This design was run with modified .lib files in place of the original ASAP7 PDK's. Gate delays, capacitances and power were changed (see the excerpt below), so these are not the results of the original ASAP7. The PDK's .lef, .gds and wire RC files are unchanged.

`config.mk`:
```
export PLATFORM = asap7
export DESIGN_NAME = hub75_bcm
export DESIGN_NICKNAME = d
export VERILOG_FILES = /design/src/rtl/hub75_bcm.sv
export SDC_FILE = /design/constraint.sdc
export NUM_CORES = 1
export LEC_CHECK = 0
export ABC_AREA = 1
export BUFFER_PORTS_ARGS = -buffer_cell BUFx2_ASAP7_75t_R
export CAP_MARGIN = 40
export CORE_MARGIN = 1.5
export CORE_UTILIZATION = 52
export CORNER = WC
export CTS_CLUSTER_DIAMETER = 20
export DETAILED_ROUTE_END_ITERATION = 6
export PLACE_DENSITY = 0.77
export SYNTH_ARGS = -nofsm -noshare
export SYNTH_HDL_FRONTEND = slang
export SYNTH_SLANG_ARGS = --single-unit
export WC_NLDM_LIB_FILES = /design/modified/asap7sc7p5t_AO_RVT_SS_nldm_211120.lib /design/modified/asap7sc7p5t_INVBUF_RVT_SS_nldm_220122.lib /design/modified/asap7sc7p5t_OA_RVT_SS_nldm_211120.lib /design/modified/asap7sc7p5t_SIMPLE_RVT_SS_nldm_211120.lib /design/modified/asap7sc7p5t_SEQ_RVT_SS_nldm_220123.lib
```
`constraint.sdc`:
```
# times in ps, capacitances in fF
create_clock -name clk -period 213 [get_ports clk]
set_input_delay 21.3 -clock clk [delete_from_list [all_inputs] [get_ports clk]]
set_output_delay 21.3 -clock clk [all_outputs]
set_load 0.5 [all_outputs]
```
`src/rtl/hub75_bcm.sv`:
```
// Bit-code-modulation sequencer for a HUB75 panel: shifts each bit plane LSB first,
// latches it and lights it for T_BASE<<plane clocks, overlapping the next shift.
module hub75_bcm #(
    parameter int N_ROWS   = 32,
    parameter int N_PLANES = 8,
    parameter int T_BASE   = 16,
    localparam int LOG_N_ROWS   = $clog2(N_ROWS),
    localparam int LOG_N_PLANES = $clog2(N_PLANES),
    localparam int TW           = $clog2(T_BASE) + N_PLANES
) (
    input  logic                    clk,
    input  logic                    rst,
    input  logic [LOG_N_ROWS-1:0]   ctrl_row,
    input  logic                    ctrl_go,
    output logic                    ctrl_rdy,
    output logic [LOG_N_PLANES-1:0] shift_plane,
    output logic                    shift_go,
    input  logic                    shift_rdy,
    output logic [LOG_N_ROWS-1:0]   phy_addr,
    output logic                    phy_le,
    output logic                    phy_blank
);

    localparam logic [2:0] S_IDLE    = 3'd0;
    localparam logic [2:0] S_SHIFT   = 3'd1;
    localparam logic [2:0] S_WAIT    = 3'd2;
    localparam logic [2:0] S_LATCH   = 3'd3;
    localparam logic [2:0] S_UNBLANK = 3'd4;

    localparam logic [LOG_N_PLANES-1:0] LAST_PLANE =
        LOG_N_PLANES'(N_PLANES - 1);

    logic [2:0]              state_q, state_d;
    logic [LOG_N_PLANES-1:0] plane_q, plane_d;
    logic [LOG_N_ROWS-1:0]   row_q,   row_d;
    logic [LOG_N_ROWS-1:0]   addr_q,  addr_d;
    logic [TW-1:0]           timer_q, timer_d;
    logic                    blank_q, blank_d;

    always_comb begin
        state_d = state_q;
        plane_d = plane_q;
        row_d   = row_q;
        addr_d  = addr_q;
        timer_d = timer_q;
        blank_d = blank_q;

        // Lit-time timer runs regardless of state so shifting overlaps it
        if (timer_q != '0) begin
            timer_d = timer_q - 1'b1;
            if (timer_q == TW'(1)) begin
                blank_d = 1'b1;
            end
        end

        case (state_q)
            S_IDLE: begin
                if (ctrl_go && shift_rdy) begin
                    row_d   = ctrl_row;
                    plane_d = '0;
                    state_d = S_SHIFT;
                end
            end
            S_SHIFT: begin
                state_d = S_WAIT;
            end
            S_WAIT: begin
                if (shift_rdy && timer_q == '0) begin
                    state_d = S_LATCH;
                end
            end
            S_LATCH: begin
                addr_d  = row_q;
                state_d = S_UNBLANK;
            end
            S_UNBLANK: begin
                timer_d = TW'(T_BASE) << plane_q;
                blank_d = 1'b0;
                if (plane_q == LAST_PLANE) begin
                    state_d = S_IDLE;
                end else begin
                    plane_d = plane_q + 1'b1;
                    state_d = S_SHIFT;
                end
            end
            default: begin
                state_d = S_IDLE;
            end
        endcase
    end

    always_ff @(posedge clk) begin
        if (rst) begin
            state_q <= S_IDLE;
            plane_q <= '0;
            row_q   <= '0;
            addr_q  <= '0;
            timer_q <= '0;
            blank_q <= 1'b1;
        end else begin
            state_q <= state_d;
            plane_q <= plane_d;
            row_q   <= row_d;
            addr_q  <= addr_d;
            timer_q <= timer_d;
            blank_q <= blank_d;
        end
    end

    assign ctrl_rdy    = (state_q == S_IDLE) && shift_rdy;
    assign shift_go    = (state_q == S_SHIFT);
    assign shift_plane = plane_q;
    assign phy_le      = (state_q == S_LATCH);
    assign phy_addr    = addr_q;
    assign phy_blank   = blank_q;

endmodule

```
`asap7_excerpts/config.mk`:
```
# Some lines of asap7/config.mk
# A value set with ?= is a default, which the design's own settings replace.
export DONT_USE_CELLS          = *x1p*_ASAP7* *xp*_ASAP7*
export DONT_USE_CELLS          += SDF* ICG*
export MIN_ROUTING_LAYER       ?= M2
export MIN_CLK_ROUTING_LAYER   ?= M4
export MAX_ROUTING_LAYER       ?= M7
```
`asap7_excerpts/tech.lef`:
```
# Some lines of asap7/lef/asap7_tech_1x_201209.lef
LAYER M1
  TYPE ROUTING ;
  DIRECTION VERTICAL ;
  PITCH 0.036 ;
  WIDTH 0.018 ;
END M1
LAYER M2
  TYPE ROUTING ;
  DIRECTION HORIZONTAL ;
  WIDTH 0.018 ;
  PITCH 0.045 0.036 ;
END M2
LAYER M3
  TYPE ROUTING ;
  DIRECTION VERTICAL ;
  PITCH 0.036 ;
  WIDTH 0.018 ;
END M3
LAYER M4
  TYPE ROUTING ;
  DIRECTION HORIZONTAL ;
  PITCH 0.048 ;
  WIDTH 0.024 ;
END M4
LAYER M5
  TYPE ROUTING ;
  DIRECTION VERTICAL ;
  PITCH 0.048 ;
  WIDTH 0.024 ;
END M5
LAYER M6
  TYPE ROUTING ;
  DIRECTION HORIZONTAL ;
  PITCH 0.064 ;
  WIDTH 0.032 ;
END M6
LAYER M7
  TYPE ROUTING ;
  DIRECTION VERTICAL ;
  PITCH 0.064 ;
  WIDTH 0.032 ;
  TYPE ROUTING ;
  DIRECTION VERTICAL ;
END M7
# Some lines of asap7/lef/asap7sc7p5t_28_R_1x_220121a.lef
SITE asap7sc7p5t
  CLASS CORE ;
  SIZE 0.054 BY 0.270 ;
END asap7sc7p5t
```
`asap7_excerpts/setRC.tcl`:
```
# Some lines of asap7/setRC.tcl
# kohm/um and fF/um, for estimates until the routed wires are extracted.
set_layer_rc -layer M2 -resistance 4.62311E-02 -capacitance 1.84542E-01
set_layer_rc -layer M3 -resistance 3.63251E-02 -capacitance 1.53955E-01
set_layer_rc -layer M4 -resistance 2.03083E-02 -capacitance 1.89434E-01
set_layer_rc -layer M5 -resistance 1.93005E-02 -capacitance 1.71593E-01
set_layer_rc -layer M6 -resistance 1.18619E-02 -capacitance 1.76146E-01
set_layer_rc -layer M7 -resistance 1.25311E-02 -capacitance 1.47030E-01
set_wire_rc -signal -resistance 3.23151E-02 -capacitance 1.73323E-01
set_wire_rc -clock -resistance 5.13971E-02 -capacitance 1.44549E-01
```
`asap7_excerpts/modified/cells.lib`:
```
/* modified .lib (not the original values) */
/* Excerpt of the modified library that the flow read. Cells: for some kinds of gate, the type with
   the most instances after synthesis of the first run. It also covers part of the worst setup path
   after synthesis of the first run. Delay tables are given for some arcs of that path, cut to the
   rows and columns near its slews and loads. The other tables are samples, cut to their first index
   points. Units and nominal conditions, the same in each file, are given once. Other cells,
   attributes and tables are omitted. */
/* /design/modified/asap7sc7p5t_AO_RVT_SS_nldm_211120.lib (modified) */
library (asap7sc7p5t_AO_RVT_SS_nldm_211120) {
  delay_model : table_lookup;
  capacitive_load_unit (1,ff);
  leakage_power_unit : "1pW";
  time_unit : "1ps";
  voltage_unit : "1V";
  nom_voltage : 0.63;
  lu_table_template (delay_template_7x7_x1) {
    variable_1 : input_net_transition;
    variable_2 : total_output_net_capacitance;
  }
  power_lut_template (power_template_7x7_x1) {
    variable_1 : input_transition_time;
    variable_2 : total_output_net_capacitance;
  }
  cell (AOI21x1_ASAP7_75t_R) {
    area : 0.11664;
    leakage_power () {
      value : 3563.28;
    }
    pin (Y) {
      direction : output;
      function : "(!A1 * !B) + (!A2 * !B)";
      timing () {
        related_pin : "A1";
        timing_sense : negative_unate;
        timing_type : combinational;
        cell_rise (delay_template_7x7_x1) {
          index_1 ("5, 10");
          index_2 ("0.36, 0.72, 1.44");
          values ( \
            "7.94937, 9.57178, 12.6956", \
            "8.73404, 10.3683, 13.5373" \
          );
        }
      }
      internal_power () {
        related_pin : "B";
        when : "(!A1 * !A2)";
        rise_power (power_template_7x7_x1) {
          index_1 ("5, 10, 20");
          index_2 ("0.36, 0.72, 1.44");
          values ( \
            "0.208678, 0.211233, 0.213719", \
            "0.205082, 0.206437, 0.209954", \
            "0.200931, 0.202265, 0.203819" \
          );
        }
      }
    }
    pin (A1) {
      direction : input;
      capacitance : 1.33828;
      rise_capacitance : 1.32705;
      fall_capacitance : 1.33828;
    }
    pin (A2) {
      direction : input;
      capacitance : 1.15096;
      rise_capacitance : 1.15096;
      fall_capacitance : 1.14803;
    }
    pin (B) {
      direction : input;
      capacitance : 1.38626;
      rise_capacitance : 1.38626;
      fall_capacitance : 1.38351;
    }
  }
}
/* /design/modified/asap7sc7p5t_INVBUF_RVT_SS_nldm_220122.lib (modified) */
library (asap7sc7p5t_INVBUF_RVT_SS_nldm_211120) {
  lu_table_template (delay_template_7x7_x1) {
    variable_1 : input_net_transition;
    variable_2 : total_output_net_capacitance;
  }
  cell (BUFx2_ASAP7_75t_R) {
    area : 0.0729;
    leakage_power () {
      value : 2696.84;
    }
    pin (Y) {
      direction : output;
      function : "A";
      timing () {
        related_pin : "A";
        timing_sense : positive_unate;
        timing_type : combinational;
        cell_rise (delay_template_7x7_x1) {
          index_1 ("5, 10, 20");
          index_2 ("1.44, 2.88, 5.76");
          values ( \
            "11.9595, 14.5554, 19.289", \
            "12.8891, 15.4965, 20.1815", \
            "14.6495, 17.2335, 21.9716" \
          );
        }
      }
    }
    pin (A) {
      direction : input;
      capacitance : 0.61793;
      rise_capacitance : 0.61793;
      fall_capacitance : 0.617777;
    }
  }
  cell (INVx1_ASAP7_75t_R) {
    area : 0.04374;
    leakage_power () {
      value : 707.158;
    }
    pin (Y) {
      direction : output;
      function : "!A";
    }
    pin (A) {
      direction : input;
      capacitance : 0.596129;
      rise_capacitance : 0.596129;
      fall_capacitance : 0.595455;
    }
  }
  cell (INVx2_ASAP7_75t_R) {
    area : 0.05832;
    pin (Y) {
      direction : output;
      function : "!A";
      timing () {
        related_pin : "A";
        timing_sense : negative_unate;
        timing_type : combinational;
        cell_rise (delay_template_7x7_x1) {
          index_1 ("10, 20");
          index_2 ("2.88, 5.76");
          values ( \
            "8.63533, 13.7418", \
            "10.6638, 15.7678" \
          );
        }
      }
    }
    pin (A) {
      direction : input;
      capacitance : 1.14264;
      rise_capacitance : 1.14264;
      fall_capacitance : 1.14088;
    }
  }
}
/* /design/modified/asap7sc7p5t_OA_RVT_SS_nldm_211120.lib (modified) */
library (asap7sc7p5t_OA_RVT_SS_nldm_211120) {
  lu_table_template (delay_template_7x7_x1) {
    variable_1 : input_net_transition;
    variable_2 : total_output_net_capacitance;
  }
  cell (OAI21x1_ASAP7_75t_R) {
    area : 0.11664;
    leakage_power () {
      value : 3608.41;
    }
    pin (Y) {
      direction : output;
      function : "(!A1 * !A2) + (!B)";
      timing () {
        related_pin : "A1";
        timing_sense : negative_unate;
        timing_type : combinational;
        cell_rise (delay_template_7x7_x1) {
          index_1 ("5, 10");
          index_2 ("0.72, 1.44");
          values ( \
            "11.7874, 15.4349", \
            "12.8879, 16.518" \
          );
        }
      }
    }
    pin (A1) {
      direction : input;
      capacitance : 1.21332;
      rise_capacitance : 1.21332;
      fall_capacitance : 1.20181;
    }
    pin (A2) {
      direction : input;
      capacitance : 1.03175;
      rise_capacitance : 1.03175;
      fall_capacitance : 1.02955;
    }
    pin (B) {
      direction : input;
      capacitance : 1.37772;
      rise_capacitance : 1.37664;
      fall_capacitance : 1.37772;
    }
  }
}
/* /design/modified/asap7sc7p5t_SIMPLE_RVT_SS_nldm_211120.lib (modified) */
library (asap7sc7p5t_SIMPLE_RVT_SS_nldm_211120) {
  lu_table_template (delay_template_7x7_x1) {
    variable_1 : input_net_transition;
    variable_2 : total_output_net_capacitance;
  }
  power_lut_template (power_template_7x7_x1) {
    variable_1 : input_transition_time;
    variable_2 : total_output_net_capacitance;
  }
  cell (AND2x2_ASAP7_75t_R) {
    area : 0.08748;
    leakage_power () {
      value : 2936;
    }
    pin (Y) {
      direction : output;
      function : "(A * B)";
      internal_power () {
        related_pin : "B";
        rise_power (power_template_7x7_x1) {
          index_1 ("5, 10");
          index_2 ("1.44, 2.88, 5.76");
          values ( \
            "0.149956, 0.15649, 0.162293", \
            "0.148122, 0.154223, 0.160185" \
          );
        }
      }
    }
    pin (A) {
      direction : input;
      capacitance : 0.425121;
      rise_capacitance : 0.425121;
      fall_capacitance : 0.415296;
    }
    pin (B) {
      direction : input;
      capacitance : 0.465869;
      rise_capacitance : 0.465394;
      fall_capacitance : 0.465869;
    }
  }
  cell (AND2x4_ASAP7_75t_R) {
    area : 0.1458;
    pin (Y) {
      direction : output;
      function : "(A * B)";
      timing () {
        related_pin : "B";
        timing_sense : positive_unate;
        timing_type : combinational;
        cell_fall (delay_template_7x7_x1) {
          index_1 ("5, 10, 20");
          index_2 ("2.88, 5.76, 11.52");
          values ( \
            "14.4552, 16.8607, 21.0664", \
            "15.2745, 17.7322, 21.9072", \
            "17.1823, 19.6319, 23.8177" \
          );
        }
      }
    }
    pin (A) {
      direction : input;
      capacitance : 0.905172;
      rise_capacitance : 0.905172;
      fall_capacitance : 0.886603;
    }
    pin (B) {
      direction : input;
      capacitance : 0.869129;
      rise_capacitance : 0.868617;
      fall_capacitance : 0.869129;
    }
  }
  cell (AND3x1_ASAP7_75t_R) {
    area : 0.08748;
    pin (Y) {
      direction : output;
      function : "(A * B * C)";
      timing () {
        related_pin : "A";
        timing_sense : positive_unate;
        timing_type : combinational;
        cell_rise (delay_template_7x7_x1) {
          index_1 ("10, 20");
          index_2 ("0.72, 1.44");
          values ( \
            "17.7998, 20.9017", \
            "19.2839, 22.3949" \
          );
        }
      }
    }
    pin (A) {
      direction : input;
      capacitance : 0.521235;
      rise_capacitance : 0.519694;
      fall_capacitance : 0.521235;
    }
    pin (B) {
      direction : input;
      capacitance : 0.485576;
      rise_capacitance : 0.485576;
      fall_capacitance : 0.476885;
    }
    pin (C) {
      direction : input;
      capacitance : 0.484826;
      rise_capacitance : 0.484826;
      fall_capacitance : 0.474455;
    }
  }
  cell (AND3x4_ASAP7_75t_R) {
    area : 0.20412;
    pin (Y) {
      direction : output;
      function : "(A * B * C)";
      timing () {
        related_pin : "A";
        timing_sense : positive_unate;
        timing_type : combinational;
        cell_fall (delay_template_7x7_x1) {
          index_1 ("10, 20");
          index_2 ("2.88, 5.76");
          values ( \
            "19.5936, 22.3586", \
            "21.401, 24.1628" \
          );
        }
      }
    }
    pin (A) {
      direction : input;
      capacitance : 0.883168;
      rise_capacitance : 0.882726;
      fall_capacitance : 0.883168;
    }
    pin (B) {
      direction : input;
      capacitance : 0.843258;
      rise_capacitance : 0.843258;
      fall_capacitance : 0.812009;
    }
    pin (C) {
      direction : input;
      capacitance : 0.873526;
      rise_capacitance : 0.873526;
      fall_capacitance : 0.840316;
    }
  }
  cell (NAND2x1_ASAP7_75t_R) {
    area : 0.08748;
    leakage_power () {
      value : 1570.65;
    }
    pin (Y) {
      direction : output;
      function : "(!A) + (!B)";
      timing () {
        related_pin : "A";
        timing_sense : negative_unate;
        timing_type : combinational;
        cell_rise (delay_template_7x7_x1) {
          index_1 ("5, 10");
          index_2 ("0.72, 1.44, 2.88");
          values ( \
            "10.8693, 14.3158, 21.0635", \
            "12.0632, 15.5393, 22.315" \
          );
        }
      }
    }
    pin (A) {
      direction : input;
      capacitance : 0.989642;
      rise_capacitance : 0.989642;
      fall_capacitance : 0.954889;
    }
    pin (B) {
      direction : input;
      capacitance : 0.989155;
      rise_capacitance : 0.989057;
      fall_capacitance : 0.989155;
    }
  }
  cell (NOR2x1_ASAP7_75t_R) {
    area : 0.08748;
    leakage_power () {
      value : 1420.16;
    }
    pin (Y) {
      direction : output;
      function : "(!A * !B)";
      timing () {
        related_pin : "A";
        timing_sense : negative_unate;
        timing_type : combinational;
        cell_rise (delay_template_7x7_x1) {
          index_1 ("5, 10");
          index_2 ("0.72, 1.44, 2.88");
          values ( \
            "10.598, 14.132, 21.1231", \
            "11.8384, 15.3987, 22.4184" \
          );
        }
      }
    }
    pin (A) {
      direction : input;
      capacitance : 0.846185;
      rise_capacitance : 0.821783;
      fall_capacitance : 0.846185;
    }
    pin (B) {
      direction : input;
      capacitance : 0.860089;
      rise_capacitance : 0.860089;
      fall_capacitance : 0.858538;
    }
  }
  cell (OR3x1_ASAP7_75t_R) {
    area : 0.08748;
    leakage_power () {
      value : 1670.42;
    }
    pin (Y) {
      direction : output;
      function : "(A) + (B) + (C)";
      timing () {
        related_pin : "A";
        timing_sense : positive_unate;
        timing_type : combinational;
        cell_rise (delay_template_7x7_x1) {
          index_1 ("5, 10, 20");
          index_2 ("0.72, 1.44");
          values ( \
            "10.7804, 13.5115", \
            "11.7578, 14.5023", \
            "13.7068, 16.4367" \
          );
        }
      }
    }
    pin (A) {
      direction : input;
      capacitance : 0.593113;
      rise_capacitance : 0.593113;
      fall_capacitance : 0.592314;
    }
    pin (B) {
      direction : input;
      capacitance : 0.551775;
      rise_capacitance : 0.544654;
      fall_capacitance : 0.551775;
    }
    pin (C) {
      direction : input;
      capacitance : 0.552338;
      rise_capacitance : 0.542689;
      fall_capacitance : 0.552338;
    }
  }
  cell (XNOR2x2_ASAP7_75t_R) {
    area : 0.16038;
    leakage_power () {
      value : 3968.75;
    }
    pin (Y) {
      direction : output;
      function : "(A * B) + (!A * !B)";
      timing () {
        related_pin : "A";
        timing_sense : positive_unate;
        timing_type : combinational;
        when : "B";
        cell_rise (delay_template_7x7_x1) {
          index_1 ("5, 10");
          index_2 ("1.44, 2.88, 5.76");
          values ( \
            "19.3355, 22.9039, 29.0695", \
            "20.138, 23.7076, 29.8738" \
          );
        }
      }
    }
    pin (A) {
      direction : input;
      capacitance : 1.00143;
      rise_capacitance : 1.00053;
      fall_capacitance : 1.00143;
    }
    pin (B) {
      direction : input;
      capacitance : 0.953258;
      rise_capacitance : 0.953258;
      fall_capacitance : 0.858749;
    }
  }
}
/* /design/modified/asap7sc7p5t_SEQ_RVT_SS_nldm_220123.lib (modified) */
library (asap7sc7p5t_SEQ_RVT_SS_nldm_220123) {
  lu_table_template (delay_template_7x7) {
    variable_1 : input_net_transition;
    variable_2 : total_output_net_capacitance;
  }
  power_lut_template (passive_power_template_7x1) {
    variable_1 : input_transition_time;
  }
  cell (DFFHQNx1_ASAP7_75t_R) {
    area : 0.2916;
    leakage_power () {
      value : 5194.6;
    }
    pin (QN) {
      direction : output;
      function : "IQN";
      timing () {
        related_pin : "CLK";
        timing_sense : non_unate;
        timing_type : rising_edge;
        cell_fall (delay_template_7x7) {
          index_1 ("5, 10");
          index_2 ("1.44, 2.88, 5.76");
          values ( \
            "61.8012, 72.2635, 87.4952", \
            "63.2481, 73.7209, 88.9568" \
          );
        }
      }
    }
    pin (CLK) {
      direction : input;
      capacitance : 0.576163;
      rise_capacitance : 0.576071;
      fall_capacitance : 0.576163;
      internal_power () {
        when : "(!D * !QN)";
        fall_power (passive_power_template_7x1) {
          index_1 ("5, 10");
          values ( \
            "0.365555, 0.363851" \
          );
        }
      }
    }
    pin (D) {
      direction : input;
      capacitance : 0.676897;
      rise_capacitance : 0.676897;
      fall_capacitance : 0.669068;
    }
    ff (IQN,IQNN) {
      clocked_on : "CLK";
      next_state : "!D";
    }
  }
}
```
The following results are with the modified .lib, not the original.
After elaboration in Yosys (flattened, before gate mapping) --
Cells that the tools add are included.
Operators by class: add/subtract/negate cells 2, equality and inequality tests 9, shift operators 1, multiplexer cells 12, reductions and logical operators 13
Operators by type and width (count):
- $mux 12 | 2
- $pmux 3 s5 | 1
- $eq 12x1->1 const B | 1
- $logic_not 12->1 | 1
- $mux 3 | 4
- $reduce_bool 12->1 | 1
- $shl 5x3->12 const A | 1
- $sub 12x1->12 const B | 1
- $eq 3x2->1 const B | 2
- $eq 3x3->1 const B | 2
- $ne 2x2->1 const B | 3
- $pmux 3 s2 | 1
- $reduce_and 2->1 | 3
- $reduce_bool 2->1 | 3
- $mux 1 | 4
- $add 3x1->3 const B | 1
- $eq 3x1->1 const B | 1
- $logic_and 1x1->1 | 3
- $logic_not 3->1 | 1
- $reduce_and 3->1 | 1
Storage, ports and cells: register bits 29, input port bits 9, output and inout bits 12, word-level logic and storage cells 43

Logic depth before layout (Yosys ltp) --
Gate-level depths: netlist of the first run.
word-level depth 4, gate-level depth with buffers 8, mapped depth without buffers 7

Least setup slack after synthesis of the first run --
Ideal clock, no wire load.
path kind flip-flop to flip-flop, start reg timer_q[6], end reg timer_q[11], library setup time 21.3 ps, arrival 198.5 ps, required time 191.7 ps, slack -6.8 ps, cell stages (with the launch flop) 8, buffers on the path 0, period minus slack after synthesis 219.8 ps, cell sequence DFFHQNx1 -> AND2x2 -> AND2x2 -> AND2x4 -> AND3x4 -> INVx2 -> AND3x1 -> AND2x2
Between the ends: longest elaborated chain between the ends 3, elaborated cells between the ends (all ways) 5, classes of those cells add/sub (1); mux (2); reduce/logical (2)
RTL lines:
- from (decl) | line 37 | logic [TW-1:0] timer_q, timer_d;
- from (signal assigned) | line 105 | timer_q <= timer_d;
- $sub 12x1->12 | line 50 | timer_d = timer_q - 1'b1;
- $mux 12 | line 49 | if (timer_q != '0) begin
- $mux 12 | line 56 | case (state_q)
Parallel ways exist; a longest one is shown, timed or not. The select of a mux whose other input is x is not followed. A chain may end at the register's enable or synchronous reset.

Final worst setup path of the first run --
start reg state_q[2], end reg timer_q[11]
Between the ends: longest elaborated chain between the ends 2, elaborated cells between the ends (all ways) 3, classes of those cells eq/ne (1); mux (1); reduce/logical (1)
RTL lines:
- from (decl) | line 33 | logic [2:0] state_q, state_d;
- from (signal assigned) | line 101 | state_q <= state_d;
- $eq 3x3->1 (*) | line 56
- $mux 12 / $reduce_bool 2->1 (equally long branches)
Mark *: on every way between the ends. The rest lies on a longest branch, timed or not.

Cells and area after synthesis of the first run, for the excerpt's cell types --
Instances and area:
- DFFHQNx1 | count 29, area of all instances 8.456 um2
- INVx1 | count 19, area of all instances 0.831 um2
- AOI21x1 | count 18, area of all instances 2.100 um2
- AND2x2 | count 18, area of all instances 1.575 um2
- AND3x1 | count 18, area of all instances 1.575 um2
- NOR2x1 | count 13, area of all instances 1.137 um2
- OR3x1 | count 11, area of all instances 0.962 um2
- OAI21x1 | count 5, area of all instances 0.583 um2
- INVx2 | count 5, area of all instances 0.292 um2
- NAND2x1 | count 3, area of all instances 0.262 um2
- BUFx2 | count 3, area of all instances 0.219 um2
- AND3x4 | count 2, area of all instances 0.408 um2
- XNOR2x2 | count 2, area of all instances 0.321 um2
- AND2x4 | count 2, area of all instances 0.292 um2
- other types (7) | count 29, area of all instances 2.887 um2
- all cells | count 177, area of all instances 21.899 um2

Worst setup path after synthesis of the first run, arc by arc --
Ideal clock, no wire load.
Launch: path kind flip-flop to flip-flop, clock arrival at the launching flip-flop 0.0 ps
Arc by arc:
- DFFHQNx1 | pins CLK to QN, edges rise to fall, slew at the input 0.0 ps, fanout 4, load 4.29 fF, cell delay 78.3 ps, output arrival 78.3 ps
- AND2x2 | pins A to Y, edges fall to fall, slew at the input 54.4 ps, fanout 1, load 0.47 fF, cell delay 23.0 ps, output arrival 101.3 ps
- AND2x2 | pins B to Y, edges fall to fall, slew at the input 6.4 ps, fanout 4, load 2.24 fF, cell delay 16.7 ps, output arrival 118.0 ps
- AND2x4 | pins B to Y, edges fall to fall, slew at the input 10.2 ps, fanout 7, load 5.74 fF, cell delay 17.8 ps, output arrival 135.8 ps
- AND3x4 | pins A to Y, edges fall to fall, slew at the input 11.6 ps, fanout 4, load 5.12 fF, cell delay 22.0 ps, output arrival 157.8 ps
- INVx2 | pins A to Y, edges fall to rise, slew at the input 12.9 ps, fanout 6, load 3.10 fF, cell delay 9.6 ps, output arrival 167.4 ps
- AND3x1 | pins A to Y, edges rise to rise, slew at the input 13.8 ps, fanout 1, load 0.43 fF, cell delay 17.1 ps, output arrival 184.5 ps
- AND2x2 | pins A to Y, edges rise to rise, slew at the input 8.7 ps, fanout 1, load 0.68 fF, cell delay 14.0 ps, output arrival 198.5 ps
End of the path: arrival 198.5 ps, required time 191.7 ps, slack -6.8 ps

The following results are with the modified .lib, not the original.
==> impl_metrics.yaml, run 1 <==
cts:
  cts_tree: "done"
  cts_buffers: 5
  path_clk_slew_ps: 28
  cts_sinks: 29
  cts_root_buf: "BUFx2"
  cts_max_path_buffers: 2
  clock_latency_ps: 39
  hold_buffers: 0
  htreeDepth: 2
setup_path:
  crit_arrival_ps: 232
  critPathLaunchType: "flip-flop"
  cp.required_ps: 238
  worstPathMaxFanout: 6
  path_class: "flip-flop to flip-flop"
  reg2reg_slack_ps: 6
  cp-end-kind: "flip-flop"
  timing.reg2reg.worst_path_depth: 8
synthesis:
  yosys_warnings: 1
  yosysSeqAreaShare_pct: 38.6
  syn_nets: 186
  yosys.area_share.simple_pct: 31.4
  synth_fa_ha_area_share_pct: 0
  synthArstFlopShare_pct: 0
  synth_area_leader_cell: "DFFHQNx1"
  ys.flop_type: "DFFHQNx1"
  synth_comb_area_leader: "simple AND/OR/NAND/NOR gates"
  synthTopCellsByArea: "DFFHQNx1 (39%), AOI21x1 (9.6%), AND2x2 (7.2%), AND3x1 (7.2%), AO21x1 (6.8%)"
  yosys.cell_count.top_type: "DFFHQNx1"
  synth_top_cell_area_share_pct: 38.6
  synth_commonest_cells: "DFFHQNx1 (29), INVx1 (19), AND2x2 (18), AND3x1 (18), AOI21x1 (18)"
  synth_xor_area_share_pct: 1.46
  synth_area_per_cell_um2: 0.124
  netlist_instances: 177
  synth_cell_types: 21
  synth_area_um2: 21.9
  synth-seq-cells: 29
  synth_compound_area_share_pct: 20.4
global_route:
  grt-ovfl-total: 0
  grt_usage_pct: 5.54
  grt_pass1_wl_um: 645
  grt_pass1_vias: 1553
  grt_max_degree: 16
finish:
  diodes: 0
  syn2layout_area_growth_pct: 19.0
  final_cells: 260
  nets: 222
  fillers: 217
  drive_gt1_share_pct: 36.4
status:
  outcome: "complete, no violations"
power:
  power_frac_clock_pct: 13.6
  finalPower_uw: 581
  p_leak_nw: 504
  pwr-share-comb_pct: 57.4
  p_seq_share_pct: 29.0
  p_int_uw: 342
  vdd_drop_max_mv: 6.43
  switchingPower_uw: 238
  swShare_pct: 41.0
  power-per-cell-area_nw_per_um2: 22300
flow_run:
  max_cap_viol_count: 0
floorplan:
  start_util_pct: 54.9
  io-pin-count: 21
  rows: 23
  die_w_um: 9.49
  core_um2: 39.9
  chipHeight_um: 9.49
  dieArea_um2: 90.0
sta:
  maxSlewHeadroom_pct: 76.4
  period_needed_ps: 207
  skew_ps: 4.33
  hold_viol: 0
  fin_tns_setup_ps: 0
  fmaxAchievable_ghz: 4.83
  rsz0062_at_grt: "false"
  worstMarginPinSlew_ps: 75.7
  slew_viol_final: 0
  fin_crit_sh_pct: 97.2
  setup_viol: 0
worst_hold_path:
  min_path_cells: 2
  hold_path.class: "primary input to flip-flop"
route:
  drc: 0
  ant_nets: 0
  finalWirelength_um: 378
  drtPass1Iterations: 4
  vias: 1570
  vias_per_cell: 6.04
  drtIter0Drc: 22
  post_drt_wl_per_cell_um: 1.45
placement:
  placed_cells: 249
  portBuffers: 20
  routabilityCongestion: 0.476
  dp_hpwl_um: 305
==> final timing paths <==
kind / start / to
worst max-delay path: state_q[2] / timer_q[11]
worst max register to register: state_q[2] / timer_q[11]
worst min register to register: phy_addr[1] / phy_addr[1]
worst min-delay path: rst / shift_plane[0]
==> placed cells by master, fill, tap and decap left out <==
| cell | synthesis | routed |
|---|---|---|
| XNOR2x2 | 2 | 2 |
| AND3x4 | 2 | 3 |
| AND4x1 | 4 | 4 |
| OAI21x1 | 5 | 5 |
| AND3x1 | 18 | 17 |
| NAND2x1 | 3 | 3 |
| AO21x1 | 17 | 17 |
| NOR2x2 | 1 | 1 |
| AOI21x1 | 18 | 18 |
| NOR2x1 | 13 | 13 |
| AND3x2 | 1 | 1 |
| BUFx2 | 3 | 37 |
| INVx2 | 5 | 4 |
| INVx5 | 0 | 1 |
| DFFHQNx1 | 29 | 29 |
| AND2x2 | 18 | 17 |
| INVx1 | 19 | 19 |
| OA21x2 | 3 | 3 |
| INVx4 | 0 | 1 |
| BUFx3 | 2 | 2 |
| OR3x1 | 11 | 11 |
| AND2x4 | 2 | 3 |
| INVx3 | 0 | 2 |
| BUFx6f | 0 | 1 |
==> per-stage QoR <==
stage	hold slack, ps	utilization [%]	instance area, µm²	worst slack (ps)
final	1.64	65.3	26.1	5.95
after global routing	2.20	65.3	26.1	0.0203
after CTS	3.13	64.6	25.8	0.810
after detailed placement	48.6	62.8	25.1	1.50
after global placement	47.9	62.8	25.1	6.28
after floorplan	29.9	-	22.0	-2.82
==> routing by layer <==
metal / routed length, µm / share of wire (%) / global-route usage, % / vias to the layer above
M1: - / - / - / 655
M5: 17 / 4.5 / 2.55 / 2
M3: 185 / 49 / 11.2 / 76
M2: 144 / 38 / 11.1 / 817
M7: 0 / 0 / 0 / -
M6: 0 / 0 / 0 / 0
M4: 30 / 7.9 / 2.14 / 20
==> power groups by stage <==
stage                     logic, mW  registers (mW)  clock network (mW)
final                         0.334           0.168              0.0793
after global routing          0.349           0.170              0.0835
after CTS                     0.332           0.169              0.0800
after detailed placement      0.327           0.174                   0
after global placement        0.323           0.173                   0
after floorplan               0.277           0.179                   0
==> state kept, by name, summed over array words and instances, names as in the netlist <==
| name | count |
|---|---|
| phy_addr | 5 |
| phy_blank | 1 |
| row_q | 5 |
| shift_plane | 3 |
| state_q | 3 |
| timer_q | 12 |
==> logic make-up after synthesis <==
group | count (synthesis)
XOR/XNOR | 2
flip-flops | 29
AND/OR/NAND/NOR | 73
AO/OA/AOI/OAI | 43
buffers and inverters | 30
==> layout make-up <==
class                   instances  area, µm²  area share (%)
well taps                      46       1.34            5.15
repair buffers                 35       2.65            10.2
flip-flops and latches         29       8.46            32.5
multi-input cells             118       11.8            45.4
clock buffers                   5      0.365            1.40
clock inverters                 3      0.248           0.951
inverters                      24       1.15            4.42
==> critical path, stage by stage (launching register included) <==
cell      delay [ps]
DFFHQNx1          69
BUFx3             19
INVx2              5
AND3x4            21
INVx2             11
AND3x4            26
INVx4              8
AND3x1            17
AND2x2            15
==> timing repair <==
| item | in CTS | in global routing |
|---|---|---|
| setup buffers | 1 | 2 |
| endpoints found under the setup margin | 1 | 12 |
| gates resized for setup | 0 | 2 |
(Power assumes the default switching activity.)
==> inputs of run 2 (changes only) <==
--- a/config.mk
+++ b/config.mk
@@ -8,11 +8,14 @@
 export ABC_AREA = 1
 export BUFFER_PORTS_ARGS = -buffer_cell BUFx2_ASAP7_75t_R
 export CAP_MARGIN = 40
+export CORE_ASPECT_RATIO = 0.75
 export CORE_MARGIN = 1.5
 export CORE_UTILIZATION = 52
 export CORNER = WC
 export CTS_CLUSTER_DIAMETER = 20
 export DETAILED_ROUTE_END_ITERATION = 6
+export GPL_ROUTABILITY_DRIVEN = 0
+export HOLD_SLACK_MARGIN = 2.0
 export PLACE_DENSITY = 0.77
 export SYNTH_ARGS = -nofsm -noshare
 export SYNTH_HDL_FRONTEND = slang
The following results are with the modified .lib, not the original.
==> run 2 against run 1 <==
  * Clock-buffer cell count unchanged
  * Setup slack improved by 2.4 ps
  * Critical path depth decreased by 1
  * Cell count decreased by 2.3%
  * Critical endpoint is now timer_q[7]
  * Routed wire length increased by 1.9%
  * First-iteration DRC count increased by 95%
  * Sequential cell count unchanged
  * Final area decreased by 1.2%
  * Largest cell class unchanged
  * Sequential power about the same
  * Clock power decreased by 6.9%
  * Global-route usage increased by 0.079 points
  * Total power decreased by 0.60%
==> impl_metrics.yaml, run 2 (synthesis results as in run 1) <==
status:
  outcome: "complete, no violations"
sta:
  period_needed_ps: 205
  fmaxAchievable_ghz: 4.89
  hold_viol: 0
  rsz0062_at_grt: "false"
  skew_ps: 3.98
  worstMarginPinSlew_ps: 83.1
  setup_viol: 0
  fin_crit_sh_pct: 96.1
  maxSlewHeadroom_pct: 74.0
  slew_viol_final: 0
floorplan:
  die_w_um: 10.5
  rows: 20
  core_um2: 40.2
  start_util_pct: 54.4
  chipHeight_um: 8.62
  io-pin-count: 21
  dieArea_um2: 90.4
setup_path:
  cp_slowest_stage_delay_ps: 71
  cp_common_cell: "AND2x4"
  critPathLaunchType: "flip-flop"
  worstPathMaxFanout: 5
  crit_arrival_ps: 227
  crit_cells: 7
  critPathBufInv: 1
  cp.required_ps: 235
  path_cells: "AND2x4 -> AND2x2 -> AND2x4 -> AND3x4 -> NOR2x2 -> INVx2 -> AOI21x1"
  path_class: "flip-flop to flip-flop"
  timing.reg2reg.worst_path_depth: 7
  crit_slowest_cell: "DFFHQNx1"
  cp-end-kind: "flip-flop"
  path_delay_family: "simple AND/OR/NAND/NOR gates"
route:
  drtPass1Iterations: 4
  vias: 1557
  drtIter0Drc: 43
  vias_per_cell: 6.13
  ant_nets: 0
  finalWirelength_um: 385
  post_drt_wl_per_cell_um: 1.52
  drc: 0
worst_hold_path:
  hold_path.class: "primary input to flip-flop"
  min_path_cells: 3
global_route:
  grt_pass1_vias: 1497
  grt_usage_pct: 5.62
  grt_max_degree: 16
  grt-ovfl-total: 0
  grt_pass1_wl_um: 659
cts:
  path_clk_slew_ps: 24
  clock_latency_ps: 38
  cts_tree: "done"
  cts_setup_buffers: 0
  cts_sinks: 29
  hold_buffers: 0
  cts_buffers: 5
  htreeDepth: 2
  cts_max_path_buffers: 2
  cts_root_buf: "BUFx2"
finish:
  nets: 222
  fillers: 237
  drive_gt1_share_pct: 36.0
  final_cells: 254
  multi_input_area_um2: 11.8
  seq_area_um2: 8.46
  mostFrequentLayoutCell: "BUFx2"
  syn2layout_area_growth_pct: 17.5
  final_area_um2: 25.7
  regMostFlops: "timer_q"
  diodes: 0
  final_cell_mix: "BUFx2 (39), DFFHQNx1 (29), INVx1 (20), AOI21x1 (18)"
  largest_reg_flops: 12
power:
  pwr-share-comb_pct: 57.9
  power_frac_clock_pct: 12.8
  vdd_drop_max_mv: 6.29
  switchingPower_uw: 236
  power-per-cell-area_nw_per_um2: 22400
  p_seq_share_pct: 29.4
  swShare_pct: 40.8
  p_leak_nw: 496
  p_int_uw: 342
  finalPower_uw: 578
placement:
  placed_cell_area_um2: 25.1
  placed_cells: 246
  dp_hpwl_um: 312
  portBuffers: 20
flow_run:
  max_cap_viol_count: 0
-- run 2: cell types whose count changed in the layout (fill, tap and decap cells not counted) --
cell / before / now
INVx5: 1 / 0
BUFx2: 37 / 39
BUFx3: 2 / 1
INVx1: 19 / 20
BUFx6f: 1 / 0
-- run 2: through the flow --
step | hold slack [ps] | utilization, % | setup TNS, ps | worst slack, ps
after global routing | 5.48 | 63.9 | 0 | 1.85
after CTS | 7.06 | 63.7 | 0 | 6.93
final | 8.68 | 63.9 | 0 | 8.32
after global placement | 50.5 | 62.3 | 0 | 12.3
after floorplan | 29.9 | - | -4.44 | -2.82
after detailed placement | 51.3 | 62.3 | 0 | 7.53
-- run 2: layout make-up --
class | count | share of cell area (%)
multi-input cells | 118 | 46.0
repair buffers | 35 | 9.97
inverters | 24 | 4.48
clock buffers | 5 | 1.42
well taps | 40 | 4.53
clock inverters | 3 | 0.737
flip-flops and latches | 29 | 32.9
-- run 2: layer usage --
| layer | vias up | GRT usage (%) | wire, µm |
|---|---|---|---|
| M1 | 655 | - | - |
| M7 | - | 0 | 0 |
| M4 | 24 | 2.44 | 30 |
| M6 | 0 | 0 | 0 |
| M5 | 0 | 2.33 | 17 |
| M3 | 65 | 10.4 | 177 |
| M2 | 813 | 12.5 | 159 |
-- run 2: worst paths after layout --
| kind | startpoint | endpoint | slack, ps |
|---|---|---|---|
| worst min-delay path | ctrl_go | state_q[0] | 9 |
| worst min register to register | phy_addr[0] | phy_addr[0] | 60 |
| worst max-delay path | timer_q[1] | timer_q[7] | 8 |
| worst max register to register | timer_q[1] | timer_q[7] | 8 |
-- run 2: power groups by stage --
| stage | Sequential (mW) | Clock, mW | Combinational (mW) |
|---|---|---|---|
| floorplan | 0.179 | 0 | 0.277 |
| global placement | 0.172 | 0 | 0.329 |
| detailed placement | 0.174 | 0 | 0.332 |
| CTS | 0.170 | 0.0746 | 0.334 |
| global route | 0.171 | 0.0789 | 0.349 |
| finish | 0.170 | 0.0738 | 0.334 |
-- run 2: what timing repair did --
action,CTS,global route
endpoints found under the setup margin,1,1
pin swaps,0,0
gates resized for setup,1,1
-- run 2: worst min-delay path: cells and delay by family --
| kind | cells | cell delay (ps) |
|---|---|---|
| simple gates | 1 | 11 |
| compound gates | 1 | 18 |
| buf+inv | 1 | 13 |
